[config.mk]
export PLATFORM = ihp-sg13g2
export DESIGN_NAME = load_store_unit_flat
export DESIGN_NICKNAME = d
export VERILOG_FILES = /design/src/rtl/load_store_unit_if.sv /design/src/rtl/load_store_unit.sv /design/src/flat_wrapper.sv
export SDC_FILE = /design/constraint.sdc
export NUM_CORES = 1
export LEC_CHECK = 0
export BUFFER_PORTS_ARGS = -buffer_cell sg13g2_buf_2
export CAP_MARGIN = 20
export CORE_MARGIN = 20
export CORE_UTILIZATION = 39
export DETAILED_ROUTE_END_ITERATION = 10
export HOLD_SLACK_MARGIN = 0.15
export PLACE_DENSITY = 0.64
export SYNTH_ARGS = -nofsm -noshare
export SYNTH_HDL_FRONTEND = slang
export SYNTH_SLANG_ARGS = --single-unit
[constraint.sdc]
create_clock -name Clk -period 1.2 [get_ports Clk]
set_input_delay 0.18 -clock Clk [delete_from_list [all_inputs] [get_ports Clk]]
set_output_delay 0.18 -clock Clk [all_outputs]
set_load 0.05 [all_outputs]
[src/rtl/load_store_unit_if.sv]
// Pipeline-side request/response handshake of the load/store unit.
interface load_store_unit_if;
  logic        ReqValid;
  logic        ReqReady;
  logic        ReqWrite;
  logic [1:0]  ReqSize;
  logic        ReqSigned;
  logic [31:0] ReqAddr;
  logic [31:0] ReqWData;
  logic        RespValid;
  logic [31:0] RespRData;
  logic        Fault;

  modport master (
    output ReqValid, ReqWrite, ReqSize,
    output ReqSigned, ReqAddr, ReqWData,
    input  ReqReady, RespValid, RespRData, Fault
  );

  modport slave (
    input  ReqValid, ReqWrite, ReqSize,
    input  ReqSigned, ReqAddr, ReqWData,
    output ReqReady, RespValid, RespRData, Fault
  );
endinterface

[src/rtl/load_store_unit.sv]
// MEM-stage load/store unit driving a 1-cycle registered-read word memory.
// Define LSU_MISALIGN_TRAP_EN to trap misaligned half/word accesses.
module load_store_unit #(
  parameter int MEM_WORDS = 1024
) (
  input  logic               Clk,
  input  logic               Rst,
  load_store_unit_if.slave   Lsu,
  output logic [31:0]        MemAddress,
  output logic [31:0]        MemWriteData,
  output logic               MemWrite,
  output logic               MemRead,
  input  logic [31:0]        MemReadData
);

`ifdef LSU_MISALIGN_TRAP_EN
  localparam bit TrapEn = 1'b1;
`else
  localparam bit TrapEn = 1'b0;
`endif

  localparam int          AW      = $clog2(MEM_WORDS);
  localparam logic [31:0] IdxMask = (32'd1 << AW) - 32'd1;

  typedef enum logic [1:0] {
    IDLE,
    RD,
    RD_WAIT,
    WR
  } state_t;

  state_t      state;
  logic        wrL;
  logic        sgnL;
  logic [1:0]  sizeL;
  logic [1:0]  laneL;
  logic [31:0] wdL;
  logic        misal;

  assign misal =
    (Lsu.ReqSize == 2'b01 && Lsu.ReqAddr[0]) ||
    (Lsu.ReqSize[1] && Lsu.ReqAddr[1:0] != 2'b00);

  function automatic logic [31:0] extractLoad(
    input logic [31:0] w,
    input logic [1:0]  size,
    input logic [1:0]  lane,
    input logic        sgn
  );
    logic [7:0]  b;
    logic [15:0] h;
    logic [31:0] r;
    b = w[{lane, 3'b000} +: 8];
    h = w[{lane[1], 4'b0000} +: 16];
    unique case (1'b1)
      size == 2'b00: r = {{24{sgn & b[7]}}, b};
      size == 2'b01: r = {{16{sgn & h[15]}}, h};
      default:       r = w;
    endcase
    return r;
  endfunction

  function automatic logic [31:0] mergeStore(
    input logic [31:0] w,
    input logic [31:0] wd,
    input logic [1:0]  size,
    input logic [1:0]  lane
  );
    logic [31:0] r;
    r = w;
    unique case (1'b1)
      size == 2'b00: r[{lane, 3'b000} +: 8]    = wd[7:0];
      size == 2'b01: r[{lane[1], 4'b0000} +: 16] = wd[15:0];
      default:       r = wd;
    endcase
    return r;
  endfunction

  always_ff @(posedge Clk) begin
    if (Rst) begin
      state         <= IDLE;
      Lsu.ReqReady  <= 1'b1;
      Lsu.RespValid <= 1'b0;
      Lsu.Fault     <= 1'b0;
      Lsu.RespRData <= '0;
      MemWrite      <= 1'b0;
      MemRead       <= 1'b0;
      MemAddress    <= '0;
      MemWriteData  <= '0;
      wrL           <= 1'b0;
      sgnL          <= 1'b0;
      sizeL         <= '0;
      laneL         <= '0;
      wdL           <= '0;
    end else begin
      Lsu.RespValid <= 1'b0;
      Lsu.Fault     <= 1'b0;
      MemRead       <= 1'b0;
      MemWrite      <= 1'b0;
      unique case (state)
        IDLE: begin
          if (Lsu.ReqValid) begin
            wrL   <= Lsu.ReqWrite;
            sgnL  <= Lsu.ReqSigned;
            sizeL <= Lsu.ReqSize;
            laneL <= Lsu.ReqAddr[1:0];
            wdL   <= Lsu.ReqWData;
            if (TrapEn && misal) begin
              // Trap answers immediately without touching memory.
              Lsu.RespValid <= 1'b1;
              Lsu.Fault     <= 1'b1;
              Lsu.RespRData <= '0;
            end else begin
              Lsu.ReqReady <= 1'b0;
              MemAddress   <= {2'b00, Lsu.ReqAddr[31:2]} & IdxMask;
              if (Lsu.ReqWrite && Lsu.ReqSize[1]) begin
                state        <= WR;
                MemWrite     <= 1'b1;
                MemWriteData <= Lsu.ReqWData;
              end else begin
                state   <= RD;
                MemRead <= 1'b1;
              end
            end
          end
        end
        RD: state <= RD_WAIT;
        RD_WAIT: begin
          if (wrL) begin
            state        <= WR;
            MemWrite     <= 1'b1;
            MemWriteData <= mergeStore(MemReadData, wdL, sizeL, laneL);
          end else begin
            state         <= IDLE;
            Lsu.ReqReady  <= 1'b1;
            Lsu.RespValid <= 1'b1;
            Lsu.RespRData <= extractLoad(MemReadData, sizeL, laneL, sgnL);
          end
        end
        WR: begin
          state         <= IDLE;
          Lsu.ReqReady  <= 1'b1;
          Lsu.RespValid <= 1'b1;
          Lsu.RespRData <= '0;
        end
        default: state <= IDLE;
      endcase
    end
  end

endmodule

[src/flat_wrapper.sv]
// flat-port wrapper written by rule: the top's interface ports become plain ports
module load_store_unit_flat 
#(
  parameter int MEM_WORDS = 1024
)
  (Clk, Rst, MemAddress, MemWriteData, MemWrite, MemRead, MemReadData, Lsu_ReqValid, Lsu_ReqWrite, Lsu_ReqSize, Lsu_ReqSigned, Lsu_ReqAddr, Lsu_ReqWData, Lsu_ReqReady, Lsu_RespValid, Lsu_RespRData, Lsu_Fault);
  load_store_unit_if Lsu_i ();
  input  logic Clk;
  input  logic Rst;
  output logic [31:0] MemAddress;
  output logic [31:0] MemWriteData;
  output logic MemWrite;
  output logic MemRead;
  input  logic [31:0] MemReadData;
  input wire logic [$bits(Lsu_i.ReqValid)-1:0] Lsu_ReqValid;
  input wire logic [$bits(Lsu_i.ReqWrite)-1:0] Lsu_ReqWrite;
  input wire logic [$bits(Lsu_i.ReqSize)-1:0] Lsu_ReqSize;
  input wire logic [$bits(Lsu_i.ReqSigned)-1:0] Lsu_ReqSigned;
  input wire logic [$bits(Lsu_i.ReqAddr)-1:0] Lsu_ReqAddr;
  input wire logic [$bits(Lsu_i.ReqWData)-1:0] Lsu_ReqWData;
  output wire logic [$bits(Lsu_i.ReqReady)-1:0] Lsu_ReqReady;
  output wire logic [$bits(Lsu_i.RespValid)-1:0] Lsu_RespValid;
  output wire logic [$bits(Lsu_i.RespRData)-1:0] Lsu_RespRData;
  output wire logic [$bits(Lsu_i.Fault)-1:0] Lsu_Fault;
  assign Lsu_i.ReqValid = Lsu_ReqValid;
  assign Lsu_i.ReqWrite = Lsu_ReqWrite;
  assign Lsu_i.ReqSize = Lsu_ReqSize;
  assign Lsu_i.ReqSigned = Lsu_ReqSigned;
  assign Lsu_i.ReqAddr = Lsu_ReqAddr;
  assign Lsu_i.ReqWData = Lsu_ReqWData;
  assign Lsu_ReqReady = Lsu_i.ReqReady;
  assign Lsu_RespValid = Lsu_i.RespValid;
  assign Lsu_RespRData = Lsu_i.RespRData;
  assign Lsu_Fault = Lsu_i.Fault;
  load_store_unit #(.MEM_WORDS(MEM_WORDS)) u_core (.Clk(Clk), .Rst(Rst), .Lsu(Lsu_i), .MemAddress(MemAddress), .MemWriteData(MemWriteData), .MemWrite(MemWrite), .MemRead(MemRead), .MemReadData(MemReadData));
endmodule
==> key figures, run 1 <==
Floorplanning
  – Core Box Area: 29600 µm²
  – Chip Width: 215 µm
  – # IOs: 204
  – Tap cells: 0
  – Starting Density: 0.402
  – Die footprint: 46100 µm²
  – # rows: 45
  – Die height: 215 µm

Drt
  – WL final: 33.2 mm
  – Final ANT Viol Nets: 0
  – DRC Markers: 0
  – Wirelength per Cell: 27.1 µm
  – DRT iter0 DRCs: 333
  – Vias: 6594
  – Drt pass-1 iters: 5
  – Via-per-instance ratio: 5.38

Hold path
  – HP Start: MemReadData[23]
  – Hold Path Class: in2reg

Final layout
  – Area of the multi-input gates: 5080 µm²
  – Layout cell share with drive strength beyond 1: 0.248
  – Register Area: 5790 µm²
  – Filler cell count: 1624
  – Nets: 1320
  – Layout area overhead: 47.6%
  – Finished Layout Cells: 1225
  – Antenna Diode Count: 0
  – Fin area: 17600 µm²

Global route
  – Congestion Overflow GR: 0
  – Initial antenna violation count: 0
  – Pin count of the biggest net entering global routing: 17
  – First-pass GRT wire length: 49.0 mm
  – Vias in the first global route: 6834
  – GRT Total Usage: 0.0949

Setup path
  – Worst r2r src: u_core.laneL[0]
  – Setup crit start: u_core.laneL[0]
  – CP max FO: 6
  – CP startpoint kind: flip-flop
  – Setup crit end kind: flip-flop
  – Kind of critical path: reg2reg
  – Crit path DAT: 1.41 ns
  – Worst path required time: 1.45 ns

STA
  – Final hold violations: 0
  – Relative slew margins: 0.899
  – Final hold slack: 0.191 ns
  – Tcrit/Tclk final: 0.971
  – Worst-margin pin slew: 0.254 ns
  – Min Tclk post-route: 1.17 ns
  – Peak Freq: 858 MHz
  – Fin Clk Skew: 0.00576 ns
  – Slew Viols, Final: 0
  – Setup-failing EPs final: 0
  – TNS Setup: 0 ns
  – Max-fanout violation count: 1
  – Unrepaired setup endpoints after global routing: true

Place
  – Placed cell areas: 14600 µm²
  – Post-DP HPWL: 25.8 mm
  – Port Buffers: 160
  – Cells after DPL: 1079
  – Placer congestion estimate: 0.535

Power and ir drop
  – Peak supply drop: 17.1 mV
  – Final Power: 0.0130 W
  – Power per cell area: 738 nW/µm²
  – Leak Pwr: 882 nW

Clock tree
  – Max clock buf depth: 3
  – Worst skew pair latency: 0.37 ns
  – Root Buffer: buf_8
  – CTS tree: built
  – CTS Buf Count: 49
  – Clk sink count: 118
  – Htree depth: 5
  – Clock transition at path regs: 0.02 ns

Synth
  – Synth warn: 1
  – Syn_area_per_cell: 15.9 µm²
  – Distinct cells, synth: 35
  – Seq cells post-synth: 118
  – Cells after Synth: 750
  – Post-Syn Area: 11900 µm²
  – Sequential-to-total area share from yosys stat: 0.486

Flow run
  – Maxcap violations: 0

Outcome
  – Failing checks: fanout limit
  – Run status: complete, but fails checks
-- routing by layer --
layer,share of wire,up-vias,GRT usage,wire [µm]
Metal1,-,3489,-,-
Metal5,0,-,0,0
Metal3,0.43,118,0.148,14300
Metal4,0.022,0,0.0000967,735
Metal2,0.55,2987,0.242,18100
-- power breakdown --
| part | switching [W] | internal, W | total (W) |
|---|---|---|---|
| sequential | 0.0000972 | 0.00561 | 0.00571 |
| combinational | 0.000997 | 0.000685 | 0.00168 |
| clock | 0.00160 | 0.00397 | 0.00557 |
| total | 0.00270 | 0.0103 | 0.0130 |
-- state kept, by name, indices dropped and copies added, names as in the netlist --
register,cells
u_core.wdL,32
u_core.MemWrite,1
u_core.MemWriteData,32
u_core.sgnL,1
u_core.MemAddress,10
u_core.Lsu.RespRData,32
u_core.Lsu.ReqReady,1
u_core.Lsu.RespValid,1
u_core.MemRead,1
u_core.state,2
u_core.sizeL,2
u_core.laneL,2
u_core.wrL,1
-- layout make-up --
cell class | count | share of cell area
timing repair buffer | 370 | 0.230
clock inverter | 10 | 0.00310
tie | 141 | 0.0582
sequential | 118 | 0.329
multi-input combinational | 523 | 0.289
inverter | 14 | 0.00475
clock buffer | 49 | 0.0856
-- through the flow --
step                setup WS (ns)  utilization
floorplan                   0.126            -
global placement          0.00548        0.492
detailed placement        0.00426        0.492
CTS                       0.00807        0.589
global route              -0.0116        0.593
finish                     0.0347        0.593
-- placed cells by master (no fill, tap or decap), drive strengths merged --
| cell | netlist | final |
|---|---|---|
| a21o | 24 | 24 |
| a21oi | 85 | 85 |
| a221oi | 36 | 36 |
| a22oi | 37 | 37 |
| and2 | 5 | 5 |
| buf | 93 | 337 |
| dfrbpq | 118 | 118 |
| dlygate4sd3 | 0 | 82 |
| inv | 14 | 24 |
| mux2 | 13 | 13 |
| nand2 | 180 | 180 |
| nand2b | 4 | 4 |
| nand3 | 6 | 6 |
| nand3b | 4 | 4 |
| nand4 | 1 | 1 |
| nor2 | 35 | 35 |
| nor2b | 14 | 14 |
| nor3 | 26 | 26 |
| nor4 | 1 | 1 |
| o21ai | 26 | 26 |
| or2 | 3 | 3 |
| or3 | 15 | 15 |
| or4 | 8 | 8 |
| tiehi | 1 | 118 |
| tielo | 1 | 23 |
-- worst max-delay path, stage by stage (launching register included) --
cell      delay (ns)
dfrbpq_2        0.23
buf_2           0.10
or2_1           0.08
a21oi_2         0.13
buf_1           0.11
a221oi_1        0.15
o21ai_1         0.12
a21o_1          0.14
-- timing repair --
action	4_1_cts	5_1_grt
endpoints found under the setup margin	3	60
pin swaps	0	10
hold endpoints to repair	113	0
hold buffers	82	0
setup buffers	0	5
resized for setup	2	18
-- cell usage after synthesis --
library cell	count	area [µm²]
a22oi_1	37	401
buf_16	1	45.4
nand3b_1	4	50.8
or4_1	8	116
nor3_2	1	16.3
nand4_1	1	10.9
nor3_1	25	227
nor4_1	1	10.9
nand3_1	6	54.4
or2_1	3	27.2
a21oi_2	11	160
dfrbpq_1	118	5780
o21ai_1	26	236
tiehi	1	7.26
a21oi_1	74	671
nand2b_1	3	27.2
tielo	1	7.26
nor2_1	34	247
nand2b_2	1	14.5
buf_1	51	370
nand2_1	169	1230
buf_2	24	218
mux2_1	13	236
and2_1	5	45.4
inv_1	13	70.8
buf_4	7	102
or3_1	15	191
nor2b_1	13	118
a21o_1	24	305
nor2_2	1	10.9
a221oi_1	36	523
buf_8	10	236
nor2b_2	1	12.7
nand2_2	11	120
inv_4	1	10.9
-- worst paths after layout --
kind | depth (start not counted) | slack [ns] | to
setup / recovery | 7 | 0.03 | u_core.MemWriteData[9]
hold reg to reg | 2 | 0.29 | u_core.Lsu.RespRData[7]
setup reg to reg | 7 | 0.03 | u_core.MemWriteData[9]
hold / removal | 4 | 0.19 | u_core.Lsu.RespRData[23]
-- logic make-up after synthesis --
family	share of synthesized area
other cells	0.00122
mux	0.0198
flops	0.486
compound gates	0.193
simple gates	0.212
buf+inv	0.0884
(Power assumes the default switching activity.)
==> run 2: changes to the inputs <==
==> constraint.sdc (replaced) <==
create_clock -name Clk -period 1.1 [get_ports Clk]
set_input_delay 0.165 -clock Clk [delete_from_list [all_inputs] [get_ports Clk]]
set_output_delay 0.165 -clock Clk [all_outputs]
set_load 0.05 [all_outputs]
==> run 2 against run 1 <==
Against the previous run: critical endpoint is now u_core.MemWriteData[18]; die area unchanged; non-clock buffer count up 29; clock skew down 0.0013 ns; the run ends with fanout limit, setup timing unresolved; first-iteration DRC count down 6.6%; worst hold slack worse by 0.018 ns; combinational power up 20%; cell count up 2.4%; design area up 4.3%; highest routed layer is now Metal5; flip-flop and latch count unchanged; sequential share of layout area down 1.3 points.
==> key figures, run 2 (synthesis results as in run 1) <==
Power and ir drop
  – Leak Pwr: 855 nW (was 882 nW)
  – Final Power: 0.0143 W (was 0.0130 W)
  – Power per cell area: 782 nW/µm² (was 738 nW/µm²)
  – Comb pwr share: 0.140 (was 0.130)
  – Register share of total power: 0.436 (was 0.440)
  – Sw Ratio: 0.209 (was 0.208)
  – Clk pwr share: 0.424 (was 0.430)
  – Peak supply drop: 26.8 mV (was 17.1 mV)
  – Int Pwr: 0.0113 W (was 0.0103 W)
  – Reported net switching power: 0.00300 W (was 0.00270 W)

Drt
  – WL final: 34.2 mm (was 33.2 mm)
  – Top sig layer: Metal5 (was Metal4)
  – Drt pass-1 iters: 4 (was 5)
  – DRC Markers: 0 (unchanged)
  – Final ANT Viol Nets: 0 (unchanged)
  – Via-per-instance ratio: 5.48 (was 5.38)
  – Wirelength per Cell: 27.3 µm (was 27.1 µm)
  – DR WL Metal4: 1.10 mm (was 735 µm)
  – Vias: 6873 (was 6594)
  – DRT iter0 DRCs: 311 (was 333)
  – Metal3 WL: 14.6 mm (was 14.3 mm)
  – DRT Metal2 WL: 18.5 mm (was 18.1 mm)

Setup path
  – CP max FO: 8 (was 6)
  – Cell count of the worst reg-to-reg path: 7 (unchanged)
  – Reg2Reg Setup Slack: -0.05 ns (was 0.03 ns)
  – Worst r2r src: u_core.sizeL[0] (was u_core.laneL[0])
  – Crit path DAT: 1.39 ns (was 1.41 ns)
  – Setup crit end kind: flip-flop (unchanged)
  – Buf+Inv Stages, Crit Path: 2 (unchanged)
  – CP peak stage delay: 0.21 ns (was 0.23 ns)
  – Worst r2r dst: u_core.MemWriteData[18] (was u_core.MemWriteData[9])
  – CP delay by family, top: simple AND/OR/NAND/NOR gates (was compound AO/OA/AOI/OAI gates)
  – Setup crit start: u_core.sizeL[0] (was u_core.laneL[0])
  – Critical path depth: 7 (unchanged)
  – Crit-path cells: nand2b_2, buf_8, a21oi_2, buf_8, a221oi_1, or3_1, a21oi_2 (was buf_2, or2_1, a21oi_2, buf_1, a221oi_1, o21ai_1, a21o_1)
  – Worst Setup EP: u_core.MemWriteData[18] (was u_core.MemWriteData[9])
  – CP startpoint kind: flip-flop (unchanged)
  – Worst path required time: 1.34 ns (was 1.45 ns)
  – Crit-path slowest cell: dfrbpq_2 (unchanged)
  – Kind of critical path: reg2reg (unchanged)

Clock tree
  – Worst skew pair latency: 0.37 ns (about the same)
  – Clock transition at path regs: 0.02 ns (about the same)
  – CTS tree: built (unchanged)
  – Root Buffer: buf_8 (unchanged)
  – Htree depth: 5 (unchanged)
  – Clk sink count: 118 (unchanged)
  – Max clock buf depth: 3 (unchanged)
  – CTS Buf Count: 49 (unchanged)

STA
  – Final hold violations: 0 (unchanged)
  – Fin Clk Skew: 0.00448 ns (was 0.00576 ns)
  – Peak Freq: 867 MHz (was 858 MHz)
  – Min Tclk post-route: 1.15 ns (was 1.17 ns)
  – Tcrit/Tclk final: 1.05 (was 0.971)
  – Final hold slack: 0.172 ns (was 0.191 ns)
  – Slew Viols, Final: 0 (unchanged)
  – Final Worst Setup Slack: -0.0534 ns (was 0.0347 ns)
  – Unrepaired setup endpoints after global routing: true (unchanged)
  – Relative slew margins: 0.909 (was 0.899)
  – Max-fanout violation count: 1 (unchanged)
  – Worst-margin pin slew: 0.229 ns (was 0.254 ns)
  – Setup-failing EPs final: 34 (was 0)

Final layout
  – Register Area: 5790 µm² (about the same)
  – Most common cell after layout, fill and taps aside: buf_2 (unchanged)
  – Antenna Diode Count: 0 (unchanged)
  – Finished Layout Cells: 1254 (was 1225)
  – Largest registers: u_core.Lsu.RespRData x32, u_core.MemWriteData x32, u_core.wdL x32 (unchanged)
  – Nets: 1349 (was 1320)
  – Filler cell count: 1545 (was 1624)
  – Highest-count cells in the layout ignoring fill and taps: buf_2, nand2_1, tiehi (unchanged)
  – Layout cell share with drive strength beyond 1: 0.297 (was 0.248)
  – Layout area overhead: 53.9% (was 47.6%)
  – Area of the multi-input gates: 5290 µm² (was 5080 µm²)

Global route
  – GRT Total Usage: 0.0968 (was 0.0949)
  – Pin count of the biggest net entering global routing: 17 (unchanged)
  – Initial antenna violation count: 0 (unchanged)
  – Vias in the first global route: 6940 (was 6834)
  – First-pass GRT wire length: 50.0 mm (was 49.0 mm)
  – Congestion Overflow GR: 0 (unchanged)

Floorplanning
  – Starting Density: 0.402 (unchanged)
  – Die height: 215 µm (unchanged)
  – Die footprint: 46100 µm² (unchanged)
  – # rows: 45 (unchanged)
  – # IOs: 204 (unchanged)
  – Core Box Area: 29600 µm² (unchanged)
  – Chip Width: 215 µm (unchanged)
  – Tap cells: 0 (unchanged)

Place
  – Port Buffers: 160 (unchanged)
  – Post-DP HPWL: 26.1 mm (was 25.8 mm)
  – Dpl ws: -0.108 ns (was 0.00426 ns)
  – Placer congestion estimate: 0.535 (about the same)
  – Cells after DPL: 1095 (was 1079)

Flow run
  – Maxcap violations: 0 (unchanged)

Outcome
  – Run status: complete, but fails checks (unchanged)
  – Failing checks: fanout limit, setup timing (was fanout limit)

Hold path
  – Hold Path Class: in2reg (unchanged)
==> run 2: cell types whose count changed in the layout (fill, tap and decap cells not counted), sizes merged <==
| cell | change |
|---|---|
| buf | +31 |
| dlygate4sd3 | -2 |
==> run 2: tightest hold or removal path, stage by stage <==
cell and delay [ns]:
buf_2 0.07, buf_1 0.11, a22oi_1 0.10, nand2_2 0.06
==> run 2: layer usage <==
metal,global-route usage,vias to the layer above
Metal1,-,3550
Metal2,0.245,3141
Metal3,0.151,180
Metal4,0.000870,2
Metal5,0,-
==> run 2: layout make-up <==
cell class | count | share of cell area
Clock buffer | 49 | 0.0821
Tie cell | 141 | 0.0559
Multi-Input combinational cell | 523 | 0.289
Timing Repair Buffer | 399 | 0.249
Inverter | 14 | 0.00446
Sequential cell | 118 | 0.316
Clock inverter | 10 | 0.00297
==> run 2: power by group through the flow <==
stage | logic [W] | registers, W | clock network, W
2_1_floorplan | 0.000841 | 0.00644 | 0
3_3_place_gp | 0.00162 | 0.00627 | 0
3_5_place_dp | 0.00163 | 0.00627 | 0
4_1_cts | 0.00184 | 0.00623 | 0.00611
5_1_grt | 0.00216 | 0.00626 | 0.00635
6_report | 0.00201 | 0.00624 | 0.00607
==> run 2: worst min-delay path by stage <==
stage / startpoint / to / slack [ns] / cells after the start
global placement: u_core.Lsu.RespRData[3] / u_core.Lsu.RespRData[3] / 0.27 / 2
global route: MemReadData[23] / u_core.Lsu.RespRData[23] / 0.17 / 4
detailed placement: u_core.Lsu.RespRData[4] / u_core.Lsu.RespRData[4] / 0.28 / 2
finish: MemReadData[23] / u_core.Lsu.RespRData[23] / 0.17 / 4
CTS: MemReadData[23] / u_core.Lsu.RespRData[23] / 0.16 / 4
floorplan: Lsu_ReqAddr[2] / u_core.MemAddress[0] / 0.27 / 2
==> run 2: per-stage QoR <==
step / utilization / cell area (µm²) / setup TNS [ns]
6_report: 0.618 / 18300 / -0.661
5_1_grt: 0.618 / 18300 / -3.40
4_1_cts: 0.598 / 17700 / -0.0746
3_5_place_dp: 0.500 / 14800 / -4.01
3_3_place_gp: 0.500 / 14800 / -2.81
2_1_floorplan: - / 12900 / 0
==> run 2: timing repair <==
action	in CTS	in global routing
setup buffers	2	19
hold endpoints to repair	112	2
hold buffers	80	2
pin swaps	6	54
gates resized for setup	10	81
endpoints found under the setup margin	67	101
==> run 3: changes to the inputs <==
--- a/config.mk
+++ b/config.mk
@@ -8,10 +8,10 @@
 export BUFFER_PORTS_ARGS = -buffer_cell sg13g2_buf_2
 export CAP_MARGIN = 20
 export CORE_MARGIN = 20
-export CORE_UTILIZATION = 39
+export CORE_UTILIZATION = 45
 export DETAILED_ROUTE_END_ITERATION = 10
 export HOLD_SLACK_MARGIN = 0.15
-export PLACE_DENSITY = 0.64
+export PLACE_DENSITY = 0.75
 export SYNTH_ARGS = -nofsm -noshare
 export SYNTH_HDL_FRONTEND = slang
 export SYNTH_SLANG_ARGS = --single-unit
==> constraint.sdc (replaced) <==
create_clock -name Clk -period 1 [get_ports Clk]
set_input_delay 0.15 -clock Clk [delete_from_list [all_inputs] [get_ports Clk]]
set_output_delay 0.15 -clock Clk [all_outputs]
set_load 0.05 [all_outputs]
==> run 3 against run 2 <==
Against the previous run: the run still ends with fanout limit, setup timing unresolved; power is 13% higher; clock skew is 0.018 ns higher; die area fell by 11%; sequential power is 9.9% higher; global-route usage grew 1.7 points; critical path depth unchanged; critical endpoint is now u_core.Lsu.RespRData[15]; design area grew 7.4%; critical path type unchanged; non-clock buffer count grew 21.
==> key figures, run 3 (synthesis results as in run 1) <==
Floorplanning
  – Starting Density: 0.462 (was 0.402)
  – Chip Width: 203 µm (was 215 µm)
  – Tap cells: 0 (unchanged)
  – # rows: 42 (was 45)
  – Core Box Area: 25800 µm² (was 29600 µm²)
  – Die height: 203 µm (was 215 µm)
  – Die footprint: 41100 µm² (was 46100 µm²)
  – # IOs: 204 (unchanged)

Setup path
  – Worst path required time: 1.24 ns (was 1.34 ns)
  – Reg2Reg Setup Slack: -0.14 ns (was -0.05 ns)
  – CP max FO: 7 (was 8)
  – Worst r2r dst: u_core.Lsu.RespRData[15] (was u_core.MemWriteData[18])
  – Kind of critical path: reg2reg (unchanged)
  – CP startpoint kind: flip-flop (unchanged)
  – Setup crit end kind: flip-flop (unchanged)
  – Crit path DAT: 1.38 ns (was 1.39 ns)
  – Setup crit start: u_core.wrL (was u_core.sizeL[0])
  – Cell count of the worst reg-to-reg path: 7 (unchanged)
  – Worst Setup EP: u_core.Lsu.RespRData[15] (was u_core.MemWriteData[18])
  – Worst r2r src: u_core.wrL (was u_core.sizeL[0])

Place
  – Port Buffers: 160 (unchanged)
  – Post-DP HPWL: 25.8 mm (was 26.1 mm)
  – Placer congestion estimate: 0.575 (was 0.535)

Global route
  – Vias in the first global route: 7241 (was 6940)
  – Pin count of the biggest net entering global routing: 17 (unchanged)
  – GRT Total Usage: 0.113 (was 0.0968)
  – First-pass GRT wire length: 53.0 mm (was 50.0 mm)
  – Initial antenna violation count: 0 (unchanged)
  – Congestion Overflow GR: 0 (unchanged)

STA
  – Slew Viols, Final: 0 (unchanged)
  – Min Tclk post-route: 1.14 ns (was 1.15 ns)
  – Final hold violations: 0 (unchanged)
  – Worst-margin pin slew: 0.238 ns (was 0.229 ns)
  – Relative slew margins: 0.905 (was 0.909)
  – Max-fanout violation count: 1 (unchanged)
  – Unrepaired setup endpoints after global routing: true (unchanged)
  – Setup-failing EPs final: 113 (was 34)
  – Fin Clk Skew: 0.0226 ns (was 0.00448 ns)
  – TNS Setup: -7.20 ns (was -0.661 ns)
  – Peak Freq: 878 MHz (was 867 MHz)
  – Final Worst Setup Slack: -0.139 ns (was -0.0534 ns)
  – Tcrit/Tclk final: 1.14 (was 1.05)

Drt
  – Top sig layer: Metal4 (was Metal5)
  – Wirelength per Cell: 29.4 µm (was 27.3 µm)
  – DRT iter0 DRCs: 552 (was 311)
  – DR WL Metal4: 2.24 mm (was 1.10 mm)
  – WL final: 37.5 mm (was 34.2 mm)
  – Metal3 WL: 15.1 mm (was 14.6 mm)
  – Via-per-instance ratio: 5.74 (was 5.48)
  – DRT Metal2 WL: 20.1 mm (was 18.5 mm)
  – DRC Markers: 0 (unchanged)
  – Vias: 7315 (was 6873)
  – Drt pass-1 iters: 5 (was 4)
  – Final ANT Viol Nets: 0 (unchanged)

Flow run
  – Maxcap violations: 0 (unchanged)

Final layout
  – Layout cell share with drive strength beyond 1: 0.394 (was 0.297)
  – Filler cell count: 1015 (was 1545)
  – Largest registers: u_core.Lsu.RespRData x32, u_core.MemWriteData x32, u_core.wdL x32 (unchanged)
  – Highest-count cells in the layout ignoring fill and taps: buf_2, tiehi, dfrbpq_1 (was buf_2, nand2_1, tiehi)
  – Layout area overhead: 65.2% (was 53.9%)
  – Area of the multi-input gates: 5780 µm² (was 5290 µm²)
  – Nets: 1370 (was 1349)
  – Antenna Diode Count: 0 (unchanged)
  – Register Area: 5790 µm² (about the same)
  – Most common cell after layout, fill and taps aside: buf_2 (unchanged)
  – Core Util, Final: 0.764 (was 0.618)

Clock tree
  – CTS tree: built (unchanged)
  – CTS Buf Count: 49 (unchanged)
  – Clock transition at path regs: 0.03 ns (was 0.02 ns)
  – Clk sink count: 118 (unchanged)
  – Worst skew pair latency: 0.38 ns (was 0.37 ns)
  – Htree depth: 5 (unchanged)
  – Root Buffer: buf_8 (unchanged)
  – Max clock buf depth: 3 (unchanged)

Outcome
  – Run status: complete, but fails checks (unchanged)
  – Failing checks: fanout limit, setup timing (unchanged)

Power and ir drop
  – Leak Pwr: 589 nW (was 855 nW)
  – Peak supply drop: 17.7 mV (was 26.8 mV)
  – Power per cell area: 825 nW/µm² (was 782 nW/µm²)

Hold path
  – Hold Path Class: reg2reg (was in2reg)
  – HP Start: u_core.MemWriteData[27] (was MemReadData[23])
## run 3: cell count changes in the layout (fill, tap and decap cells not counted), sizes merged
cell	previous run	this run
buf	368	384
dlygate4sd3	80	85
## run 3: metrics by stage
step	power [W]	instances	instance area, µm²	setup slack [ns]	hold WS (ns)
after floorplan	0.00805	889	13100	-0.0568	0.256
after global placement	0.00872	1103	15100	-0.129	0.272
after detailed placement	0.00876	1103	15100	-0.147	0.279
after CTS	0.0158	1261	18700	-0.0842	0.155
after global routing	0.0167	1275	19700	-0.226	0.264
final	0.0162	1275	19700	-0.139	0.292
## run 3: where the power goes
| group | internal, W | switching (W) | total [W] |
|---|---|---|---|
| Combinational | 0.00124 | 0.00144 | 0.00268 |
| Sequential | 0.00674 | 0.000124 | 0.00686 |
| Clock | 0.00476 | 0.00193 | 0.00669 |
## run 3: worst min-delay path by stage
| stage | depth (start not counted) | end |
|---|---|---|
| after floorplan | 2 | u_core.MemAddress[0] |
| after global placement | 2 | u_core.Lsu.RespRData[5] |
| after detailed placement | 2 | u_core.Lsu.RespRData[1] |
| after CTS | 5 | u_core.Lsu.RespRData[31] |
| after global routing | 4 | u_core.MemAddress[6] |
| final | 2 | u_core.MemWriteData[27] |
## run 3: final cells by class
cell class	instances	area share
Clock buffer	49	0.0765
Clock inverter	10	0.00277
Inverter	14	0.00461
Multi-Input combinational cell	523	0.294
Sequential cell	118	0.294
Tie cell	141	0.0520
Timing Repair Buffer	420	0.276
## run 3: routing by layer
layer,vias up,global-route usage
Metal1,3597,-
Metal2,3380,0.296
Metal3,338,0.169
Metal4,0,0.00374
Metal5,-,0
## run 3: critical path: stages, from the launching register on
cell and delay, ns:
dfrbpq_2 0.22, inv_1 0.06, o21ai_1 0.17, nor2b_2 0.18
buf_8 0.13, buf_8 0.09, a22oi_1 0.09, o21ai_1 0.07
## run 3: repair_timing
| action | 4_1_cts | 5_1_grt |
|---|---|---|
| hold buffers | 83 | 2 |
| endpoints found under the hold margin | 115 | 2 |
| gates resized for setup | 106 | 138 |
| pin swaps | 78 | 76 |
| setup buffers | 17 | 14 |
| setup endpoints to repair | 108 | 113 |
